$ cat config.mk
export PLATFORM = asap7
export DESIGN_NAME = rc4_decrypt_stage
export DESIGN_NICKNAME = d
export VERILOG_FILES = /design/src/rtl/rc4_pkg.sv /design/src/rtl/rc4_decrypt_stage.sv
export SDC_FILE = /design/constraint.sdc
export NUM_CORES = 1
export LEC_CHECK = 0
export ABC_CLOCK_PERIOD_IN_PS = 250
export BUFFER_PORTS_ARGS = -buffer_cell BUFx2_ASAP7_75t_R
export CORE_MARGIN = 0.75
export CORE_UTILIZATION = 40
export CORNER = BC
export CTS_CLUSTER_SIZE = 8
export DETAILED_ROUTE_END_ITERATION = 8
export SLEW_MARGIN = 10
export SYNTH_ARGS = -nofsm -noshare
export SYNTH_HDL_FRONTEND = slang
export SYNTH_SLANG_ARGS = --single-unit
$ cat constraint.sdc
# times in ps, capacitances in fF
create_clock -name clok -period 250 [get_ports clok]
set_input_delay 25 -clock clok [delete_from_list [all_inputs] [get_ports clok]]
set_output_delay 25 -clock clok [all_outputs]
set_load 2 [all_outputs]
$ cat src/rtl/rc4_pkg.sv
// Shared types and sizes for the RC4 key-search pipeline stages.
package rc4_pkg;

  localparam int MSG_LEN_DEF = 32;
  localparam int S_AW        = 8;
  localparam int MSG_AW      = 5;
  localparam int CNT_W       = 6;

  typedef enum logic [3:0] {
    ST_IDLE,
    ST_INC_I,
    ST_RD_I,
    ST_CAP_I,
    ST_RD_J,
    ST_CAP_J,
    ST_WR_I,
    ST_WR_J,
    ST_RD_F,
    ST_CAP_F,
    ST_EMIT,
    ST_WAIT_CMP,
    ST_DONE
  } state_t;

  // Successor for the states that advance without a condition.
  function automatic state_t next_seq(input state_t s);
    state_t n;
    case (s)
      ST_INC_I: n = ST_RD_I;
      ST_RD_I:  n = ST_CAP_I;
      ST_CAP_I: n = ST_RD_J;
      ST_RD_J:  n = ST_CAP_J;
      ST_CAP_J: n = ST_WR_I;
      ST_WR_I:  n = ST_WR_J;
      ST_WR_J:  n = ST_RD_F;
      ST_RD_F:  n = ST_CAP_F;
      ST_CAP_F: n = ST_EMIT;
      ST_EMIT:  n = ST_WAIT_CMP;
      default:  n = s;
    endcase
    return n;
  endfunction

endpackage

$ cat src/rtl/rc4_decrypt_stage.sv
// RC4 keystream/decrypt loop: one plaintext byte per message position,
// handed to the character checker and held until it is accepted.
module rc4_decrypt_stage
  import rc4_pkg::*;
#(
  parameter int MSG_LEN = MSG_LEN_DEF
) (
  input  logic              clok,
  input  logic              reset,
  input  logic              start,
  input  logic              start_over,
  input  logic              compared_char,
  output logic [S_AW-1:0]   s_addr,
  output logic [7:0]        s_wrdata,
  output logic              s_wren,
  input  logic [7:0]        s_rddata,
  output logic [MSG_AW-1:0] rom_addr,
  input  logic [7:0]        rom_rddata,
  output logic [MSG_AW-1:0] dec_addr,
  output logic [7:0]        dec_wrdata,
  output logic              dec_wren,
  output logic [7:0]        char_out,
  output logic              new_char,
  output logic [CNT_W-1:0]  char_count,
  output logic              busy,
  output logic              done
);

  localparam logic [CNT_W-1:0] LAST_K = CNT_W'(MSG_LEN - 1);

  state_t           r_state;
  logic [7:0]       r_i;
  logic [7:0]       r_j;
  logic [7:0]       r_si;
  logic [7:0]       r_sj;
  logic [CNT_W-1:0] r_k;
  logic [7:0]       r_char;

  logic             w_abort;

  assign w_abort = start_over && (r_state != ST_IDLE);

  // NOTE: state registers use non-blocking assignments so every register
  // samples the pre-edge values of its neighbours, independent of order.
  always_ff @(posedge clok or posedge reset) begin
    if (reset) begin
      r_state <= ST_IDLE;
      r_i     <= '0;
      r_j     <= '0;
      r_si    <= '0;
      r_sj    <= '0;
      r_k     <= '0;
      r_char  <= '0;
    end else if (w_abort) begin
      r_state <= ST_IDLE;
      r_i     <= '0;
      r_j     <= '0;
      r_k     <= '0;
    end else begin
      case (r_state)
        ST_IDLE: begin
          r_i <= '0;
          r_j <= '0;
          r_k <= '0;
          if (start && !start_over) r_state <= ST_INC_I;
        end
        ST_INC_I: begin
          r_i     <= r_i + 8'd1;
          r_state <= next_seq(r_state);
        end
        ST_CAP_I: begin
          r_si    <= s_rddata;
          r_j     <= r_j + s_rddata;
          r_state <= next_seq(r_state);
        end
        ST_CAP_J: begin
          r_sj    <= s_rddata;
          r_state <= next_seq(r_state);
        end
        ST_CAP_F: begin
          r_char  <= s_rddata ^ rom_rddata;
          r_state <= next_seq(r_state);
        end
        ST_WAIT_CMP: begin
          if (compared_char) begin
            r_k     <= r_k + 1'b1;
            r_state <= (r_k == LAST_K) ? ST_DONE : ST_INC_I;
          end
        end
        ST_DONE: r_state <= ST_DONE;
        default: r_state <= next_seq(r_state);
      endcase
    end
  end

  // NOTE: every output gets a default before the case so no path leaves a
  // value unassigned, which would otherwise infer a latch.
  always_comb begin
    s_addr     = '0;
    s_wrdata   = '0;
    s_wren     = 1'b0;
    rom_addr   = '0;
    dec_addr   = '0;
    dec_wrdata = '0;
    dec_wren   = 1'b0;
    new_char   = 1'b0;
    case (r_state)
      ST_RD_I: s_addr = r_i;
      ST_RD_J: s_addr = r_j;
      ST_WR_I: begin
        s_addr   = r_i;
        s_wrdata = r_sj;
        s_wren   = !start_over;
      end
      ST_WR_J: begin
        s_addr   = r_j;
        s_wrdata = r_si;
        s_wren   = !start_over;
      end
      ST_RD_F: begin
        s_addr   = r_si + r_sj;
        rom_addr = r_k[MSG_AW-1:0];
      end
      ST_EMIT: begin
        new_char   = 1'b1;
        dec_addr   = r_k[MSG_AW-1:0];
        dec_wrdata = r_char;
        dec_wren   = !start_over;
      end
      default: ;
    endcase
  end

  assign char_out   = r_char;
  assign char_count = r_k;
  assign busy       = (r_state != ST_IDLE) && (r_state != ST_DONE);
  assign done       = (r_state == ST_DONE);

endmodule

### Yosys cells after proc, flatten, opt, wreduce, memory -nomap -nowiden

Index checks and enable logic that the tools add are counted.
Widths: inputs -> output; s select.

| storage, ports and cells | value |
|---|---|
| register bits | 50 |
| output and inout bits | 53 |
| input bits | 21 |
| word-level logic and storage cells | 68 |

| operators by class | value |
|---|---|
| add/subtract/negate cells | 4 |
| eq/ne operators | 16 |
| bitwise gates (word level) | 2 |
| muxes and demuxes | 21 |
| reductions and logical operators | 18 |

Operator list:

| operator | number |
|---|---|
| $pmux 8 s2 | 3 |
| $pmux 4 s7 | 1 |
| $mux 8 | 3 |
| $pmux 4 s6 | 1 |
| $pmux 8 s3 | 1 |
| $eq 4x4->1 const B | 5 |
| $add 8x8->8 | 2 |
| $eq 4x3->1 const B | 4 |
| $mux 4 | 4 |
| $reduce_bool 14->1 | 1 |
| $mux 6 | 2 |
| $pmux 6 s2 | 1 |
| $mux 5 | 2 |
| $reduce_bool 3->1 | 3 |
| $add 8x1->8 const B | 1 |
| $eq 4x2->1 const B | 2 |
| $reduce_and 2->1 | 4 |
| $xor 8x8->8 | 1 |
| $add 6x1->6 const B | 1 |
| $eq 6x5->1 const B | 1 |
| $ne 3x3->1 const B | 2 |
| $reduce_or 2->1 | 3 |
| $eq 4x1->1 const B | 1 |
| $logic_not 4->1 | 1 |
| other kinds (7) | 11 |

### Depth between registers and ports, before layout

Gate-level depths: netlist of the first run.

| logic depth | value |
|---|---|
| depth in word-level cells | 5 |
| mapped depth | 10 |
| mapped depth without buffers | 10 |

### Worst setup path after synthesis of the first run

No wires, ideal clock.

| path | value |
|---|---|
| path type | register -> output |
| start | reg r_sj[0] |
| end | out s_addr[6] |
| stages on the path, launching flop included | 11 |
| buffers on the path | 0 |
| required time | 225.0 ps |
| arrival | 237.4 ps |
| path slack | -12.4 ps |
| cells stage by stage | DFFASRHQNx1 -> OR2x2 -> INVx1 -> FAx1 -> MAJx2 -> MAJx2 -> MAJx2 -> MAJx2 -> XNOR2x2 -> OA222x2 -> INVx1 |

| between the ends | value |
|---|---|
| longest elaborated chain between the ends | 2 |

Ends and longest elaborated chain:

| what | RTL line | text |
|---|---|---|
| start, declared | rc4_decrypt_stage.sv:35 | `logic [7:0] r_sj;` |
| start signal, assigned | rc4_decrypt_stage.sv:77 | `r_sj <= s_rddata;` |
| $add 8x8->8 | rc4_decrypt_stage.sv:121 | `s_addr = r_si + r_sj;` |
| $pmux 8 s3 | rc4_decrypt_stage.sv:107 | `case (r_state)` |
| end, declared | rc4_decrypt_stage.sv:13 | `output logic [S_AW-1:0] s_addr,` |

Every way passes these cells.

### Worst setup path in the final report of the first run

Ends and elaborated chain as after synthesis.

==> results.rst, run 1 <==
.. list-table::
   :header-rows: 1

   * - Metric
     - Value
   * - Inserted Diodes
     - 0
   * - TritonCTS sink count
     - 50
   * - Post-synthesis instance total
     - just over 400
   * - Power Density
     - 25100 mW/mm^2
   * - Floorplan die area
     - about 170 um^2
   * - Netlist cell types
     - 38
   * - Worst endpoint required time
     - 225 ps
   * - Buffers added on ports
     - 73
   * - Startpoint type of the worst setup path
     - flop
   * - Commonest cells after routing, fill and taps aside
     - BUFx2_ASAP7_75t_R (75), INVx1_ASAP7_75t_R (51), DFFASRHQNx1_ASAP7_75t_R (50), TIEHIx1_ASAP7_75t_R (50)
   * - Total standard cell area after synthesis
     - around 54 um^2
   * - Number of DRC markers in iteration 0
     - around 110
   * - Iteration count of the initial detailed-routing pass
     - 2
   * - Syn avg cell area
     - approximately 0.13 um^2
   * - Number of maximum-capacitance violations
     - 0
   * - M4 track demand over resource in global routing
     - 0.0210
   * - Total via count after detailed routing
     - 4222
   * - Horizontal die dimension
     - 13.1 um
   * - Overall track demand over capacity in global routing
     - 0.0871
   * - Global-route congestion overflow total
     - 0
   * - Maximum number of pins on one net before global-route repair
     - 51
   * - Achievable frequency
     - between 3 and 4 GHz
   * - Worst-case headroom to the max-slew limit
     - 0.632
   * - Crit-path max FO
     - 2
   * - First-pass GRT wire length
     - 1940 um
   * - Run status
     - complete, but fails checks
   * - Total count of max-transition violations in the final report
     - 0
   * - YS warnings
     - 1
   * - Clock transition time at the flip-flop clock pins of the worst setup and hold paths
     - between 20 and 25 ps
   * - Cell area after layout
     - 67.1 um^2
   * - M2 track demand over resource in global routing
     - 0.202
   * - Clock tree from TritonCTS
     - done
   * - Depth of the worst register-to-register path
     - 6
   * - Routability-driven placement congestion ratio
     - 0.548
   * - Synthesis-stage register bit count
     - 50
   * - Buffers from clock root to sink, at most
     - 2
   * - Worst supply voltage drop on vdd
     - 0.00586 V
   * - Type of the worst setup path
     - reg2out
   * - Endpoints failing setup
     - 6
   * - Failing checks
     - negative setup slack
   * - DR DRC count
     - 0
   * - Cell count of the worst hold path
     - 2
   * - Async set-reset flop share out of synthesis
     - 1.00
   * - Worst Setup Slack post-DPL
     - -17.1 ps
   * - Ports placed on the boundary
     - 74
   * - Fraction of layout instances using a drive strength above 1
     - 0.456
   * - Vias in the first global route
     - between 3000 and 4000
   * - Number of nets in the finished design
     - around 600
   * - Final worst-path cycle share
     - 1.22
   * - Worst Max-Slew Pin Slew
     - 118 ps
   * - Worst hold margin
     - approximately 2.7 ps
   * - Total core area
     - ~130 um^2
   * - Layout overhead on the synthesized area
     - 24.1%
   * - Effective utilization at floorplan
     - 0.411
   * - Clk Latency, worst-skew pair
     - between 40 and 50 ps
   * - Library cell used as clock root buffer
     - BUFx4_ASAP7_75t_R
   * - Dominant register cell in the synthesized netlist
     - DFFASRHQNx1_ASAP7_75t_R
   * - Final critical-path setup slack
     - -55.2 ps
   * - Busiest grt layer
     - M2
   * - Filler cell count in the final layout
     - 700
   * - Leakage power total
     - 39.3 nW
   * - Critical Path Sink Type
     - output pin
   * - Hold crit path type
     - in2reg
   * - Die height
     - 13.1 um
   * - Overall power of the completed layout
     - around 1.7 mW
   * - Drt wl/cell
     - between 1.5 and 2 um
   * - Antenna Nets Post-Route
     - 0
   * - Via count normalized by instance count
     - ~6.5
   * - Area after detailed placement
     - around 64 um^2
   * - CTS H-Tree Depth
     - 2
   * - Hold Fails Final Rpt
     - 0
   * - Worst-case clock skew
     - around 3 ps
   * - Most common cell after layout, fill and taps aside
     - BUFx2_ASAP7_75t_R
   * - Register Area
     - between 15 and 20 um^2
   * - Combined area of the multi-input logic cells
     - 30.9 um^2
   * - Sequential cell area fraction in the yosys report
     - 0.351
   * - Unrepaired setup endpoints after global routing
     - true
   * - Estimated wirelength of the detail-placed design
     - 930 um
   * - Number of clock buffers inserted by TritonCTS
     - 5
   * - Row count
     - 42
   * - Final period demand of the worst path
     - roughly 300 ps
   * - WL final
     - 1210 um
   * - Global routing M3 resource utilization
     - 0.176
   * - Data arrival time of the worst path
     - between 200 and 300 ps
## path summary, 6_finish.rpt
path                                             start                  end  slack, ps
worst min-delay path                       s_rddata[3]  r_sj[3]$_DFFE_PP0P_          3
max in group asynchronous                        reset   r_j[2]$_DFFE_PP0P_        212
worst max-delay path               r_sj[0]$_DFFE_PP0P_            s_addr[6]        -55
worst min register to register      r_j[7]$_DFFE_PP0P_   r_j[7]$_DFFE_PP0P_         45
worst max register to register  r_state[0]$_DFFE_PP0P_  r_sj[3]$_DFFE_PP0P_         18
min in group asynchronous                        reset   r_i[2]$_DFFE_PP0P_         12
## logic make-up after synthesis
logic type / synth area share
buffers and inverters: 0.0785
AOI/OAI and AO/OA: 0.227
DFF: 0.351
adders and majority gates: 0.0305
xor gates and xnor gates: 0.0990
and+or+nand+nor: 0.213
other: 0.000809
## through the flow
step	TNS, ps	util	instances
finish	-172	0.509	647
global route	-225	0.509	647
CTS	-187	0.508	645
detailed placement	-17.1	0.489	620
global placement	-14.1	0.489	620
floorplan	-12.4	-	461
## report_power, final
group	leakage, nW	switching (mW)	internal (mW)	total (mW)
clock network	0.680	0.108	0.0723	0.180
logic	33.1	0.468	0.589	1.06
registers	5.45	0.0897	0.357	0.447
total	39.3	0.665	1.02	1.68
## critical path, stage by stage, from the launching register on
cell and delay, ps:
DFFASRHQNx1_ASAP7_75t_R 45, OR2x2_ASAP7_75t_R 22, INVx2_ASAP7_75t_R 7, FAx1_ASAP7_75t_R 15, MAJx2_ASAP7_75t_R 24, MAJx2_ASAP7_75t_R 21
MAJx2_ASAP7_75t_R 19, MAJx2_ASAP7_75t_R 19, XNOR2x2_ASAP7_75t_R 20, OA222x2_ASAP7_75t_R 24, INVx2_ASAP7_75t_R 5, BUFx3_ASAP7_75t_R 13
## cells in the mapped netlist (2+ instances only)
cell	number	area share
AND3x1_ASAP7_75t_R	17	0.028
AO22x1_ASAP7_75t_R	3	0.0073
AO21x1_ASAP7_75t_R	23	0.037
BUFx2_ASAP7_75t_R	16	0.022
OAI21x1_ASAP7_75t_R	15	0.032
OR4x1_ASAP7_75t_R	5	0.0094
AND2x2_ASAP7_75t_R	11	0.018
AND4x1_ASAP7_75t_R	2	0.0038
OR3x1_ASAP7_75t_R	12	0.019
AO21x2_ASAP7_75t_R	2	0.0038
OR2x2_ASAP7_75t_R	11	0.018
OA222x2_ASAP7_75t_R	8	0.026
DFFASRHQNx1_ASAP7_75t_R	50	0.35
AOI21x1_ASAP7_75t_R	4	0.0086
OA21x2_ASAP7_75t_R	33	0.062
BUFx3_ASAP7_75t_R	6	0.0097
INVx1_ASAP7_75t_R	55	0.045
AO32x1_ASAP7_75t_R	4	0.0086
XNOR2x2_ASAP7_75t_R	14	0.042
OA211x2_ASAP7_75t_R	13	0.028
XNOR2x1_ASAP7_75t_R	4	0.013
NAND2x1_ASAP7_75t_R	39	0.063
XOR2x2_ASAP7_75t_R	15	0.045
MAJx2_ASAP7_75t_R	11	0.027
NOR2x1_ASAP7_75t_R	26	0.042
## state kept, by name, indices dropped and copies added, names as in the netlist
name	count
char_out	8
r_i	8
r_j	8
r_si	8
r_sj	8
char_count	6
r_state	4
## routing by layer
layer,up-vias,routed length (um)
M1,1621,-
M2,2343,484
M3,219,601
M4,39,93
M5,0,29
M6,0,0
M7,-,0
## repair_timing
action	4_1_cts	5_1_grt
endpoints found under the hold margin	8	0
gates resized for setup	10	4
endpoints found under the setup margin	23	30
cloned	0	0
hold buffers	8	0
setup buffers	9	2
pin swaps	10	1
## area by class of cell
type                    count  share of cell area
inverters                  57              0.0389
clock buffers               6              0.0102
multi-input cells         282               0.460
tie cells                  50              0.0326
flip-flops and latches     50               0.283
repair buffers            116               0.136
clock inverters             2             0.00283
well taps                  84              0.0365
Note: power is estimated with default switching activity, not from simulation.
==> inputs of run 2 (changes only) <==
--- a/config.mk
+++ b/config.mk
@@ -12,6 +12,7 @@
 export CORNER = BC
 export CTS_CLUSTER_SIZE = 8
 export DETAILED_ROUTE_END_ITERATION = 8
+export REMOVE_ABC_BUFFERS = 1
 export SLEW_MARGIN = 10
 export SYNTH_ARGS = -nofsm -noshare
 export SYNTH_HDL_FRONTEND = slang
==> results.rst, run 2 (synthesis results as in run 1) <==
.. list-table::
   :header-rows: 1

   * - Metric
     - Value
   * - Endpoints failing setup
     - 6
   * - Inserted Diodes
     - 0
   * - Die height
     - about 13 um
   * - Worst-case clock skew
     - approximately 2.8 ps
   * - Overall power of the completed layout
     - 1.65 mW
   * - Number of buffers and inverters on the critical path
     - 3
   * - Final worst-path cycle share
     - 1.24
   * - Type of the worst setup path
     - reg2out
   * - Total count of max-transition violations in the final report
     - 0
   * - Worst supply voltage drop on vdd
     - approximately 0.0056 V
   * - CTS H-Tree Depth
     - 2
   * - Vias in the first global route
     - around 4000
   * - Layout overhead on the synthesized area
     - 23.1%
   * - Buffers from clock root to sink, at most
     - 2
   * - Commonest cells after routing, fill and taps aside
     - BUFx2_ASAP7_75t_R (76), INVx1_ASAP7_75t_R (51), DFFASRHQNx1_ASAP7_75t_R (50), TIEHIx1_ASAP7_75t_R (50), NAND2x1_ASAP7_75t_R (39)
   * - Row count
     - 42
   * - Post-Route Setup TNS
     - -184 ps
   * - Worst setup path startpoint
     - r_sj[0]$_DFFE_PP0P_
   * - Maximum number of pins on one net before global-route repair
     - 51
   * - Gate family responsible for the most delay along the worst path
     - adder cells
   * - Achievable frequency
     - 3.23 GHz
   * - Hold crit path type
     - in2reg
   * - Number of clock buffers inserted by TritonCTS
     - 5
   * - Power Density
     - approximately 25000 mW/mm^2
   * - Library cell used as clock root buffer
     - BUFx4_ASAP7_75t_R
   * - Run status
     - complete, but fails checks
   * - Failing checks
     - negative setup slack
   * - R2R Setup Slk
     - ~22 ps
   * - TritonCTS sink count
     - 50
   * - Terminus of the critical flop-to-flop path
     - char_count[4]$_DFFE_PP0P_
   * - Crit-path max FO
     - 2
   * - Cell count of the worst hold path
     - 2
   * - Leakage power total
     - 38.6 nW
   * - Cell type with the highest occurrence count on the critical path
     - MAJx2_ASAP7_75t_R
   * - Fraction of layout instances using a drive strength above 1
     - 0.450
   * - Number of maximum-capacitance violations
     - 0
   * - Estimated wirelength of the detail-placed design
     - between 900 and 1000 um
   * - Hold-critical path endpoint
     - r_sj[3]$_DFFE_PP0P_
   * - Data arrival time of the worst path
     - around 280 ps
   * - Clock transition time at the flip-flop clock pins of the worst setup and hold paths
     - 22 ps
   * - Overall track demand over capacity in global routing
     - 0.0882
   * - Clock tree from TritonCTS
     - done
   * - Startpoint type of the worst setup path
     - flop
   * - Final period demand of the worst path
     - between 300 and 400 ps
   * - Worst-case headroom to the max-slew limit
     - 0.613
   * - Effective utilization at floorplan
     - 0.411
   * - Total core area
     - between 100 and 150 um^2
   * - Cell area after layout
     - 66.5 um^2
   * - Antenna Nets Post-Route
     - 0
   * - Area after detailed placement
     - about 64 um^2
   * - Clk Latency, worst-skew pair
     - 45 ps
   * - DR DRC count
     - 0
   * - Number of nets in the finished design
     - about 580
   * - Worst Max-Slew Pin Slew
     - between 100 and 150 ps
   * - Post-layout utilization of the core
     - 0.505
   * - Most common cell after layout, fill and taps aside
     - BUFx2_ASAP7_75t_R
   * - Total via count after detailed routing
     - roughly 4300
   * - Cell Chain, Critical Path
     - OR2x2 -> INVx2 -> FAx1 -> MAJx2 -> MAJx2 -> MAJx2 -> MAJx2 -> XNOR2x2 -> OA222x2 -> INVx2 -> BUFx3
   * - Depth of the worst register-to-register path
     - 8
   * - Crit-path slowest cell
     - DFFASRHQNx1_ASAP7_75t_R
   * - Final critical-path setup slack
     - -59.4 ps
   * - Buffers added on ports
     - between 70 and 80
   * - Worst endpoint required time
     - between 200 and 250 ps
   * - Ports placed on the boundary
     - 74
   * - WL final
     - 1230 um
   * - Horizontal die dimension
     - roughly 13 um
   * - Via count normalized by instance count
     - between 6 and 7
   * - Floorplan die area
     - about 170 um^2
   * - Iteration count of the initial detailed-routing pass
     - 3
   * - Number of DRC markers in iteration 0
     - 103
   * - Reg-to-reg startpoint
     - r_state[1]$_DFFE_PP0P_
   * - Worst Setup Slack post-DPL
     - -15.7 ps
   * - Hold Fails Final Rpt
     - 0
   * - Start point of the worst hold path
     - s_rddata[3]
   * - Critical Path Sink Type
     - output pin
   * - First-pass GRT wire length
     - ~2000 um
   * - Drt wl/cell
     - ~1.9 um
   * - Maximum single-stage delay on the critical path
     - roughly 45 ps
   * - Unrepaired setup endpoints after global routing
     - true
   * - Global-route congestion overflow total
     - 0
   * - Routability-driven placement congestion ratio
     - 0.548
[run 2: layout make-up]
cell class / count / area, um^2
fill: 732 / 65.1
multi-input combinational: 282 / 30.8
sequential: 50 / 19.0
timing repair buffer: 111 / 8.73
inverter: 57 / 2.61
tap: 84 / 2.45
tie: 50 / 2.19
clock buffer: 6 / 0.583
clock inverter: 2 / 0.160
[run 2: where the power goes]
group | internal [mW] | switching (mW) | total [mW]
combinational | 0.579 | 0.455 | 1.03
sequential | 0.357 | 0.0967 | 0.454
clock | 0.0583 | 0.107 | 0.165
[run 2: how the worst max path moves through the flow]
| stage | cells after the start | to |
|---|---|---|
| 2_1_floorplan | 7 | char_count[5]$_DFFE_PP0P_ |
| 3_3_place_gp | 11 | s_addr[6] |
| 3_5_place_dp | 11 | s_addr[6] |
| 4_1_cts | 11 | s_addr[6] |
| 5_1_grt | 11 | s_addr[6] |
| 6_report | 11 | s_addr[6] |
[run 2: stage by stage]
stage	hold WS, ps	std cells
global route	0.503	642
CTS	1.16	639
detailed placement	44.1	619
global placement	42.1	619
finish	2.70	642
floorplan	19.4	439
[run 2: routing by layer]
metal | GRT usage | routed length [um] | up-vias
M1 | - | - | 1612
M2 | 0.202 | 505 | 2426
M3 | 0.181 | 619 | 194
M4 | 0.0233 | 64 | 54
M5 | 0.0218 | 35 | 0
M6 | 0 | 0 | 0
M7 | 0 | 0 | -
[run 2: what timing repair did]
| action | in CTS | in global routing |
|---|---|---|
| setup buffers | 5 | 4 |
| endpoints found under the setup margin | 37 | 13 |
| hold buffers | 8 | 0 |
| endpoints found under the hold margin | 8 | 0 |
| gates resized for setup | 7 | 5 |
| pin swaps | 8 | 3 |
